--- config.mk ---
export PLATFORM = ihp-sg13g2
export DESIGN_NAME = counter_var_updown
export DESIGN_NICKNAME = d
export VERILOG_FILES = /design/src/rtl/counter_pkg.sv /design/src/rtl/counter_prescaler.sv /design/src/rtl/counter_var_updown.sv
export SDC_FILE = /design/constraint.sdc
export NUM_CORES = 1
export LEC_CHECK = 0
export BUFFER_PORTS_ARGS = -buffer_cell sg13g2_buf_2
export CAP_MARGIN = 10
export CORE_MARGIN = 20
export CORE_UTILIZATION = 50
export DETAILED_ROUTE_END_ITERATION = 8
export GPL_TIMING_DRIVEN = 0
export PLACE_DENSITY = 0.74
export SLEW_MARGIN = 20
export SYNTH_ARGS = -nofsm -noshare
export SYNTH_HDL_FRONTEND = slang
export SYNTH_SLANG_ARGS = --single-unit
--- constraint.sdc ---
create_clock -name clk -period 1.6 [get_ports clk]
set_input_delay 0.32 -clock clk [delete_from_list [all_inputs] [get_ports clk]]
set_output_delay 0.32 -clock clk [all_outputs]
set_load 0.03 [all_outputs]
--- src/rtl/counter_pkg.sv ---
// Shared constants and helpers for the variable up/down counter family.
package counter_pkg;

  localparam logic DIR_UP   = 1'b1;
  localparam logic DIR_DOWN = 1'b0;

  // Bits needed to hold 0..value-1, never less than one.
  function automatic int clog2_safe(input int value);
    int w;
    w = 1;
    while ((32'sd1 << w) < value) begin
      w = w + 1;
    end
    return w;
  endfunction

endpackage

--- src/rtl/counter_prescaler.sv ---
// Divides count enables by PRESCALE: step fires on every PRESCALE-th enabled cycle.
module counter_prescaler
  import counter_pkg::*;
#(
  parameter int PRESCALE = 4
) (
  input  logic clk,
  input  logic reset,
  input  logic ena,
  input  logic sclr,
  output logic step
);

  localparam int PW = clog2_safe(PRESCALE);
  localparam logic [PW-1:0] LAST = PW'(PRESCALE - 1);
  localparam logic [PW-1:0] ONE  = PW'(1);

  logic [PW-1:0] phase_r;
  logic [PW-1:0] phase_nxt_s;
  logic          at_last_s;

  assign at_last_s = (phase_r == LAST);
  assign step      = ena & at_last_s;

  // Next phase: clear wins, a disabled cycle freezes the phase.
  always_comb begin
    phase_nxt_s = phase_r;
    if (sclr) begin
      phase_nxt_s = '0;
    end else if (ena) begin
      if (at_last_s) begin
        phase_nxt_s = '0;
      end else begin
        phase_nxt_s = phase_r + ONE;
      end
    end else begin
      phase_nxt_s = phase_r;
    end
  end

  // Phase register.
  always_ff @(posedge clk or negedge reset) begin
    if (!reset) begin
      phase_r <= '0;
    end else begin
      phase_r <= phase_nxt_s;
    end
  end

endmodule

--- src/rtl/counter_var_updown.sv ---
// Up/down counter with runtime modulo, clear, load and a registered wrap pulse.
// Optional prescaler on the count enable when COUNTER_VAR_PRESCALE_EN is defined.
module counter_var_updown
  import counter_pkg::*;
#(
  parameter int WIDTH    = 16,
  parameter int PRESCALE = 4
) (
  input  logic             clk,
  input  logic             reset,
  input  logic             cnt_ena,
  input  logic             up_dn,
  input  logic             clear,
  input  logic             load,
  input  logic [WIDTH-1:0] load_val,
  input  logic [WIDTH-1:0] modulo,
  output logic [WIDTH-1:0] count,
  output logic             tc,
  output logic             wrap
);

  localparam logic [WIDTH-1:0] ONE = WIDTH'(1);

  logic [WIDTH-1:0] count_r;
  logic [WIDTH-1:0] count_nxt_s;
  logic             wrap_r;
  logic             wrap_nxt_s;
  logic             step_s;

`ifdef COUNTER_VAR_PRESCALE_EN
  counter_prescaler #(
    .PRESCALE (PRESCALE)
  ) u_prescaler (
    .clk   (clk),
    .reset (reset),
    .ena   (cnt_ena),
    .sclr  (clear | load),
    .step  (step_s)
  );
`else
  logic unused_prescale_s;
  assign unused_prescale_s = ^PRESCALE;
  assign step_s            = cnt_ena;
`endif

  // Next count and wrap flag: clear > load > step > hold.
  always_comb begin
    count_nxt_s = count_r;
    wrap_nxt_s  = 1'b0;
    if (clear) begin
      count_nxt_s = '0;
    end else if (load) begin
      count_nxt_s = load_val;
    end else if (step_s) begin
      if (up_dn == DIR_UP) begin
        // Values above modulo (e.g. after a load) wrap on the next up step.
        if (count_r >= modulo) begin
          count_nxt_s = '0;
          wrap_nxt_s  = 1'b1;
        end else begin
          count_nxt_s = count_r + ONE;
        end
      end else begin
        if (count_r == '0) begin
          count_nxt_s = modulo;
          wrap_nxt_s  = 1'b1;
        end else begin
          count_nxt_s = count_r - ONE;
        end
      end
    end else begin
      count_nxt_s = count_r;
    end
  end

  // Count and wrap registers.
  always_ff @(posedge clk or negedge reset) begin
    if (!reset) begin
      count_r <= '0;
      wrap_r  <= 1'b0;
    end else begin
      count_r <= count_nxt_s;
      wrap_r  <= wrap_nxt_s;
    end
  end

  assign count = count_r;
  assign wrap  = wrap_r;
  assign tc    = ((up_dn == DIR_UP)   && (count_r >= modulo)) ||
                 ((up_dn == DIR_DOWN) && (count_r == '0));

endmodule

--- ihp-sg13g2_excerpts/config.mk ---
# Excerpt of ihp-sg13g2/config.mk
# A value set with ?= is a default, which the design's own settings replace.
export DONT_USE_CELLS += \
sg13g2_lgcp_1 \
sg13g2_sighold \
sg13g2_slgcp_1 \
sg13g2_dfrbp_2
export MIN_ROUTING_LAYER    ?= Metal2
export MAX_ROUTING_LAYER    ?= Metal5
--- ihp-sg13g2_excerpts/tech.lef ---
# Excerpt of ihp-sg13g2/lef/sg13g2_tech.lef
LAYER Metal2
  TYPE ROUTING ;
  DIRECTION VERTICAL ;
  PITCH 0.48 ;
  WIDTH 0.20 ;
END Metal2
LAYER Metal3
  TYPE ROUTING ;
  DIRECTION HORIZONTAL ;
  PITCH 0.42 ;
  WIDTH 0.20 ;
END Metal3
LAYER Metal4
  TYPE ROUTING ;
  DIRECTION VERTICAL ;
  PITCH 0.48 ;
  WIDTH 0.20 ;
END Metal4
LAYER Metal5
  TYPE ROUTING ;
  DIRECTION HORIZONTAL ;
  PITCH 0.42 ;
  WIDTH 0.20 ;
END Metal5
# Excerpt of ihp-sg13g2/lef/sg13g2_stdcell.lef
SITE CoreSite
  CLASS CORE ;
  SIZE 0.48 BY 3.78 ;
END CoreSite
--- ihp-sg13g2_excerpts/setRC.tcl ---
# Excerpt of ihp-sg13g2/setRC.tcl
# kohm/um and pF/um, for estimates until the routed wires are extracted.
set_layer_rc -layer Metal2 -resistance 2.53519E-03 -capacitance 1.69121E-04
set_layer_rc -layer Metal3 -resistance 1.54329E-03 -capacitance 1.82832E-04
set_layer_rc -layer Metal4 -resistance 6.31424E-04 -capacitance 1.66454E-04
set_layer_rc -layer Metal5 -resistance 6.84051E-04 -capacitance 8.57431E-05
set_wire_rc -signal -resistance 2.07259E-03 -capacitance 1.73072E-04
set_wire_rc -clock -resistance 2.48603E-03 -capacitance 1.44812E-04
--- ihp-sg13g2_excerpts/cells.lib ---
/* An excerpt, not the whole library; the values are those that the flow read. It holds, for a
   selection of cell families, the type with the most instances after synthesis. Some cells of the
   worst setup path after layout are included. Delay tables are given for some arcs of that path,
   cut to the rows and columns near its slews and loads. Where several tables fit an arc's edges,
   the slowest sets its delay; tables that set no delay on this path are left out. The other tables
   are samples, cut to their first index points. Everything else is left out. */
/* ihp-sg13g2/lib/sg13g2_stdcell_typ_1p20V_25C.lib */
library (sg13g2_stdcell_typ_1p20V_25C) {
  delay_model : table_lookup;
  capacitive_load_unit (1,pf);
  leakage_power_unit : "1pW";
  time_unit : "1ns";
  voltage_unit : "1V";
  nom_temperature : 25;
  nom_voltage : 1.2;
  operating_conditions (sg13g2_stdcell_typ_1p20V_25C) {
    process : 1;
    temperature : 25;
    voltage : 1.2;
  }
  power_lut_template (POWER_7x7ds1) {
    variable_1 : input_transition_time;
    variable_2 : total_output_net_capacitance;
  }
  lu_table_template (TIMING_DELAY_7x7ds1) {
    variable_1 : input_net_transition;
    variable_2 : total_output_net_capacitance;
  }
  power_lut_template (passive_POWER_7x1ds1) {
    variable_1 : input_transition_time;
  }
  cell (sg13g2_a21oi_1) {
    area : 9.072;
    cell_leakage_power : 114.477;
    pin (Y) {
      direction : "output";
      function : "!((A1*A2)+B1)";
    }
    pin (A1) {
      direction : "input";
      capacitance : 0.00301392;
    }
    pin (A2) {
      direction : "input";
      capacitance : 0.00304949;
    }
    pin (B1) {
      direction : "input";
      capacitance : 0.00287829;
    }
  }
  cell (sg13g2_a22oi_1) {
    area : 10.8486;
    pin (Y) {
      direction : "output";
      function : "!((A1*A2)+(B1*B2))";
      timing () {
        related_pin : "B2";
        timing_sense : negative_unate;
        timing_type : combinational;
        when : "(A1 * !A2)";
        cell_rise (TIMING_DELAY_7x7ds1) {
          index_1 ("0.0186, 0.0966, 0.174");
          index_2 ("0.001, 0.0234");
          values ( \
            "0.0488768, 0.181292", \
            "0.0767183, 0.216653", \
            "0.0944001, 0.250369" \
          );
        }
      }
    }
    pin (A1) {
      direction : "input";
      capacitance : 0.00310361;
    }
    pin (A2) {
      direction : "input";
      capacitance : 0.00309569;
    }
    pin (B1) {
      direction : "input";
      capacitance : 0.00303787;
    }
    pin (B2) {
      direction : "input";
      capacitance : 0.00301539;
    }
  }
  cell (sg13g2_buf_16) {
    area : 45.36;
    pin (X) {
      direction : "output";
      function : "A";
      timing () {
        related_pin : "A";
        timing_sense : positive_unate;
        timing_type : combinational;
        cell_fall (TIMING_DELAY_7x7ds1) {
          index_1 ("0.0186, 0.0966, 0.174");
          index_2 ("0.001, 0.3744");
          values ( \
            "0.0631229, 0.12956", \
            "0.100157, 0.167888", \
            "0.124746, 0.194519" \
          );
        }
      }
    }
    pin (A) {
      direction : "input";
      capacitance : 0.0170499;
    }
  }
  cell (sg13g2_buf_2) {
    area : 9.072;
    pin (X) {
      direction : "output";
      function : "A";
      timing () {
        related_pin : "A";
        timing_sense : positive_unate;
        timing_type : combinational;
        cell_rise (TIMING_DELAY_7x7ds1) {
          index_1 ("0.0966, 0.174");
          index_2 ("0.001, 0.0468, 0.078");
          values ( \
            "0.0935084, 0.164723, 0.20844", \
            "0.117733, 0.190429, 0.234213" \
          );
        }
      }
    }
    pin (A) {
      direction : "input";
      capacitance : 0.00261926;
    }
  }
  cell (sg13g2_dfrbpq_1) {
    area : 48.9888;
    cell_leakage_power : 510.516;
    pin (Q) {
      direction : "output";
      function : "IQ";
    }
    pin (CLK) {
      direction : "input";
      capacitance : 0.00276968;
      internal_power () {
        rise_power (passive_POWER_7x1ds1) {
          index_1 ("0.0186, 0.0966");
          values ( \
            "0.0110468, 0.0106605" \
          );
        }
      }
    }
    pin (D) {
      direction : "input";
      capacitance : 0.00141962;
    }
    pin (RESET_B) {
      direction : "input";
      capacitance : 0.00508666;
    }
    ff (IQ,IQN) {
      clear : "RESET_B'";
      clocked_on : "CLK";
      next_state : "D";
    }
  }
  cell (sg13g2_dfrbpq_2) {
    area : 50.8032;
    pin (Q) {
      direction : "output";
      function : "IQ";
      timing () {
        related_pin : "CLK";
        timing_sense : non_unate;
        timing_type : rising_edge;
        cell_fall (TIMING_DELAY_7x7ds1) {
          index_1 ("0.0186, 0.0966, 0.174");
          index_2 ("0.001, 0.0468");
          values ( \
            "0.166796, 0.229169", \
            "0.204373, 0.266674", \
            "0.229688, 0.291984" \
          );
        }
      }
    }
    pin (CLK) {
      direction : "input";
      capacitance : 0.00277906;
    }
    pin (D) {
      direction : "input";
      capacitance : 0.00142328;
    }
    pin (RESET_B) {
      direction : "input";
      capacitance : 0.00513072;
    }
    ff (IQ,IQN) {
      clear : "RESET_B'";
      clocked_on : "CLK";
      next_state : "D";
    }
  }
  cell (sg13g2_nand2_1) {
    area : 7.2576;
    cell_leakage_power : 81.2456;
    pin (Y) {
      direction : "output";
      function : "!(A*B)";
    }
    pin (A) {
      direction : "input";
      capacitance : 0.00288593;
    }
    pin (B) {
      direction : "input";
      capacitance : 0.00297812;
    }
  }
  cell (sg13g2_nand3_1) {
    area : 9.072;
    pin (Y) {
      direction : "output";
      function : "!(A*B*C)";
      timing () {
        related_pin : "C";
        timing_sense : negative_unate;
        timing_type : combinational;
        cell_fall (TIMING_DELAY_7x7ds1) {
          index_1 ("0.0966, 0.174, 0.3294");
          index_2 ("0.001, 0.0234");
          values ( \
            "0.0828929, 0.223763", \
            "0.099889, 0.250183", \
            "0.123249, 0.295429" \
          );
        }
      }
    }
    pin (A) {
      direction : "input";
      capacitance : 0.00287977;
    }
    pin (B) {
      direction : "input";
      capacitance : 0.00300949;
    }
    pin (C) {
      direction : "input";
      capacitance : 0.00297917;
    }
  }
  cell (sg13g2_nor2_1) {
    area : 7.2576;
    cell_leakage_power : 82.9235;
    pin (Y) {
      direction : "output";
      function : "!(A+B)";
    }
    pin (A) {
      direction : "input";
      capacitance : 0.00304068;
    }
    pin (B) {
      direction : "input";
      capacitance : 0.00291906;
    }
  }
  cell (sg13g2_nor4_2) {
    area : 21.7728;
    pin (Y) {
      direction : "output";
      function : "!(A+B+C+D)";
      timing () {
        related_pin : "D";
        timing_sense : negative_unate;
        timing_type : combinational;
        cell_rise (TIMING_DELAY_7x7ds1) {
          index_1 ("0.0186, 0.0966, 0.174");
          index_2 ("0.001, 0.0468");
          values ( \
            "0.0622659, 0.339914", \
            "0.0865372, 0.365531", \
            "0.10441, 0.392836" \
          );
        }
      }
    }
    pin (A) {
      direction : "input";
      capacitance : 0.00575888;
    }
    pin (B) {
      direction : "input";
      capacitance : 0.00571716;
    }
    pin (C) {
      direction : "input";
      capacitance : 0.00567206;
    }
    pin (D) {
      direction : "input";
      capacitance : 0.00553397;
    }
  }
  cell (sg13g2_o21ai_1) {
    area : 9.072;
    cell_leakage_power : 126.64;
    pin (Y) {
      direction : "output";
      function : "!((A1+A2)*B1)";
      internal_power () {
        related_pin : "B1";
        rise_power (POWER_7x7ds1) {
          index_1 ("0.0186, 0.0966");
          index_2 ("0.001, 0.0234, 0.039");
          values ( \
            "0.00172614, 0.00224959, 0.00224182", \
            "0.00156982, 0.00200902, 0.00204874" \
          );
        }
      }
    }
    pin (A1) {
      direction : "input";
      capacitance : 0.00337155;
    }
    pin (A2) {
      direction : "input";
      capacitance : 0.0033406;
    }
    pin (B1) {
      direction : "input";
      capacitance : 0.00320963;
    }
  }
  cell (sg13g2_or4_1) {
    area : 14.5152;
    pin (X) {
      direction : "output";
      function : "(A+B+C+D)";
      timing () {
        related_pin : "A";
        timing_sense : positive_unate;
        timing_type : combinational;
        cell_fall (TIMING_DELAY_7x7ds1) {
          index_1 ("0.0186, 0.0966, 0.174");
          index_2 ("0.001, 0.0234");
          values ( \
            "0.186325, 0.273292", \
            "0.21251, 0.299456", \
            "0.231399, 0.318971" \
          );
        }
      }
    }
    pin (A) {
      direction : "input";
      capacitance : 0.00258785;
    }
    pin (B) {
      direction : "input";
      capacitance : 0.00249715;
    }
    pin (C) {
      direction : "input";
      capacitance : 0.00246439;
    }
    pin (D) {
      direction : "input";
      capacitance : 0.00238229;
    }
  }
}
# The excerpt's cells in the synthesized netlist
# cell_type count total_area_um2
set synth_cell_usage {}
lappend synth_cell_usage {o21ai_1 36 326.6}
lappend synth_cell_usage {nor2_1 35 254.0}
lappend synth_cell_usage {nand2_1 31 225.0}
lappend synth_cell_usage {a21oi_1 20 181.4}
lappend synth_cell_usage {dfrbpq_1 17 832.8}
lappend synth_cell_usage {nand3_1 17 154.2}
lappend synth_cell_usage {a22oi_1 5 54.2}
lappend synth_cell_usage {nor4_2 2 43.5}
lappend synth_cell_usage {buf_2 2 18.1}
lappend synth_cell_usage {buf_16 1 45.4}
lappend synth_cell_usage {or4_1 1 14.5}
lappend synth_cell_usage {{types not in the excerpt (23)} 142 1589.4}
lappend synth_cell_usage {{all cells} 309 3739.3}

# Worst setup path after layout, arc by arc
# Loads are pin plus wire capacitance. Wire resistance can move a delay away from a plain table lookup.
dict set report layout_path_start {
  path_kind {reg-to-output}
  launch_clk_at_ns 0.1844
}
# cell_type arc edges input_wire_delay_ns in_slew_ns fanout load_cap_pF cell_delay_ns t_out_ns
set layout_path_arcs {}
lappend layout_path_arcs {dfrbpq_2 {CLK -> Q} {rise -> fall} 0.0000 0.0406 2 0.0268 0.2122 0.3965}
lappend layout_path_arcs {buf_16 {A -> X} {fall -> fall} 0.0006 0.0536 5 0.0235 0.0837 0.4808}
lappend layout_path_arcs {or4_1 {A -> X} {fall -> fall} 0.0005 0.0215 1 0.0074 0.2122 0.6936}
lappend layout_path_arcs {nor4_2 {D -> Y} {fall -> rise} 0.0001 0.0543 2 0.0072 0.1113 0.8050}
lappend layout_path_arcs {nand3_1 {C -> Y} {rise -> fall} 0.0000 0.1235 2 0.0121 0.1601 0.9651}
lappend layout_path_arcs {buf_4 {A -> X} {fall -> fall} 0.0001 0.1396 2 0.0195 0.1267 1.0920}
lappend layout_path_arcs {a22oi_1 {B2 -> Y} {fall -> rise} 0.0001 0.0333 2 0.0105 0.1106 1.2027}
lappend layout_path_arcs {buf_2 {A -> X} {rise -> rise} 0.0002 0.1368 1 0.0357 0.1599 1.3628}
dict set report layout_capture {
  arrival_time_ns 1.3638
  t_required_ns 1.2800
  slack_ns -0.0838
}

==> results.md <==
* Power density cells at 310 nW/um^2
* Mapped Avg Cell Area at 12.1 sq um
* Via count of the first global-routing pass at 2610
* Final Power at 1.53 mW
* WHS at 0.314 ns
* Startpoint types: flop
* RSZ-0062 raised after global routing: yes
* FF+latch area at 847 sq um
* DR vias at 2811
* Core Footprint at 7150 sq um
* Commonest non-fill, non-tap cell in the layout: buf_2
* Die Ht at 126 um
* # rows at 22
* Post-Route WL at 11800 um
* Failing checks: setup timing
* Clk_skew at 0.0103 ns
* Cell Int Power at 1.04 mW
* Dpl cells at 384
* GPL Wtd Cong at 0.524
* Max Clk Rate at 0.594 GHz
* HPWL Detailed at 8380 um
* Worst Hold Class: input port to asynchronous set/reset pin
* Initial antenna violation count at 0
* Router iterations before antenna repair at 4
* TAP cells at 0
* Final worst slack at -0.0838 ns
* Number of synthesized register bits at 17
* 1st-iter DRT viols at 239
* Die width at 126 um
* Syn Inst Count at 309
* Worst-margin pin slew at 0.284 ns
* H-tree depth at 2
* Synth Net Count at 347
* Crit Path Category: flop to output pin
* DR vias/cell at 6.52
* Synth unique cells at 34
* Clk pwr share at 15.8%
* Synth top area cells: dfrbpq_1 (22%), o21ai_1 (8.7%), nor2_1 (6.8%)
* Sequential share of power at 43.1%
* Pre-CTS setup slack at -0.448 ns
* CP max FO at 5
* Max-fanout violation count at 0
* Final instance area at 4940 sq um
* Leading cell types in the layout, fill and taps excluded: buf_2 (66), buf_1 (53), o21ai_1 (36)
* Crit share post-route at 105%
* Status: complete, but fails checks
* Yosys warns at 1
* Rel. slew slack at 88.7%
* Clock transition at path regs at 0.04 ns
* Syn-to-layout area delta at 32.2%
* Total grt overflow at 0
* CTS buffer count at 5
* Post-Syn Area at 3740 sq um
* Initial Util at 52.3%
* Cts hold-fix bufs at 0
* Worst Path Required at 1.28 ns
* Post-DP Area at 4380 sq um
* Crit end category: output pin
* CTS tree: done
* Combinational power share at 41.0%
* Switching power total at 0.497 mW
* Diode count at 0
* Yosys top cell by area: dfrbpq_1
* Slew Limit Fails at 0
* IO Pins at 56
* Final min period at 1.68 ns
* Lkg Pwr at 164 nW
* Final ANT Viol Nets at 0
* GR Util All Layers at 9.78%
* Max Cap Viol at 0
* Worst-Skew Late Latency at 0.19 ns
* Layout cell share with drive strength beyond 1 at 25.3%
* First-pass GRT wire length at 17400 um
* DRC Markers at 0
* Worst EP arrival at 1.36 ns
* Fin Setup TNS at -0.0838 ns
* Fillers at 391
* Fin cells at 431
* Share of the yosys chip area belonging to registers at 22.3%
* Switch share at 32.4%
* Footprint of the multi-input gates at 2550 sq um
* Fin nets at 468
* Die area at 16000 sq um
* Root Buffer: buf_4
* Peak VDD IR at 0.00323 V
* Max clock buf depth at 2
* Post-synth top area share at 22.3%
* Core Util, Final at 69.2%
* Avg WL per Cell at 27.5 um
* TritonCTS Sinks at 17
* Final hold viol count at 0
* Final Setup Violations at 1
* Port Buffer Count at 53
* Pin count of the biggest net entering global routing at 9
-- path summary, 6_finish.rpt --
path,start,to,slack (ns),cells after the start
setup / recovery,count[8],tc,-0.08,7
hold / removal,reset,wrap,0.31,1
setup reg to reg,count[8],count[9],0.03,11
hold reg to reg,count[0],count[0],0.36,2
max in group asynchronous,reset,count[8],0.95,2
min in group clk,load_val[10],count[10],0.31,3
-- cells in the mapped netlist, drive strengths merged --
cell     n
dfrbpq  17
nor3    17
or2      7
or3      2
nand2   32
and3     2
a21oi   20
buf     20
nand4   12
nor4     6
or4      1
nor2b   10
xnor2   17
a221oi  12
a22oi    5
mux2     2
o21ai   36
nor2    35
nand2b  17
and2     4
inv     14
nand3   17
xor2     1
and4     3
-- power by group through the flow --
stage | combinational [mW] | clock, mW | sequential [mW]
after global placement | 0.487 | 0 | 0.671
after detailed placement | 0.516 | 0 | 0.665
after floorplan | 0.307 | 0 | 0.701
after global routing | 0.673 | 0.264 | 0.663
final | 0.629 | 0.243 | 0.661
after CTS | 0.548 | 0.245 | 0.661
-- kinds of logic (layout without fill, tap and decap cells) --
family                 count (synthesis)  count (layout)  synth area share [%]
AND/OR/NAND/NOR                      165             165                  39.9
XOR/XNOR                              18              18                  6.99
flip-flops                            17              17                  22.3
buffers and inverters                 34             156                  10.2
AO/OA/AOI/OAI                         73              73                  19.7
multiplexers                           2               2                 0.970
-- per-layer routing --
metal | vias up | routed length (um) | global-route usage [%] | part of all wire, %
Metal1 | 1344 | - | - | -
Metal2 | 1290 | 5440 | 24.6 | 46
Metal3 | 173 | 5200 | 15.4 | 44
Metal4 | 4 | 1120 | 0.329 | 9.4
Metal5 | - | 87 | 0 | 0.73
-- worst max-delay path, cell delays in order (launching register included) --
cell	delay [ns]
dfrbpq_2	0.21
buf_16	0.08
or4_1	0.21
nor4_2	0.11
nand3_1	0.16
buf_4	0.13
a22oi_1	0.11
buf_2	0.16
-- area by class of cell --
| type | instances | share of cell area, % |
|---|---|---|
| Sequential cell | 17 | 17.1 |
| Inverter | 14 | 2.17 |
| Buffer | 17 | 4.40 |
| Timing Repair Buffer | 117 | 23.0 |
| Clock buffer | 5 | 1.47 |
| Clock inverter | 3 | 0.330 |
| Multi-Input combinational cell | 258 | 51.5 |
-- registers in the layout (all words and copies together) (netlist names) --
signal / count
count: 16
wrap: 1
-- what timing repair did --
item | 4_1_cts | 5_1_grt
pin swaps | 8 | 18
endpoints found under the setup margin | 18 | 18
setup buffers | 21 | 26
resized for setup | 26 | 25
Note: power is estimated with default switching activity, not from simulation.
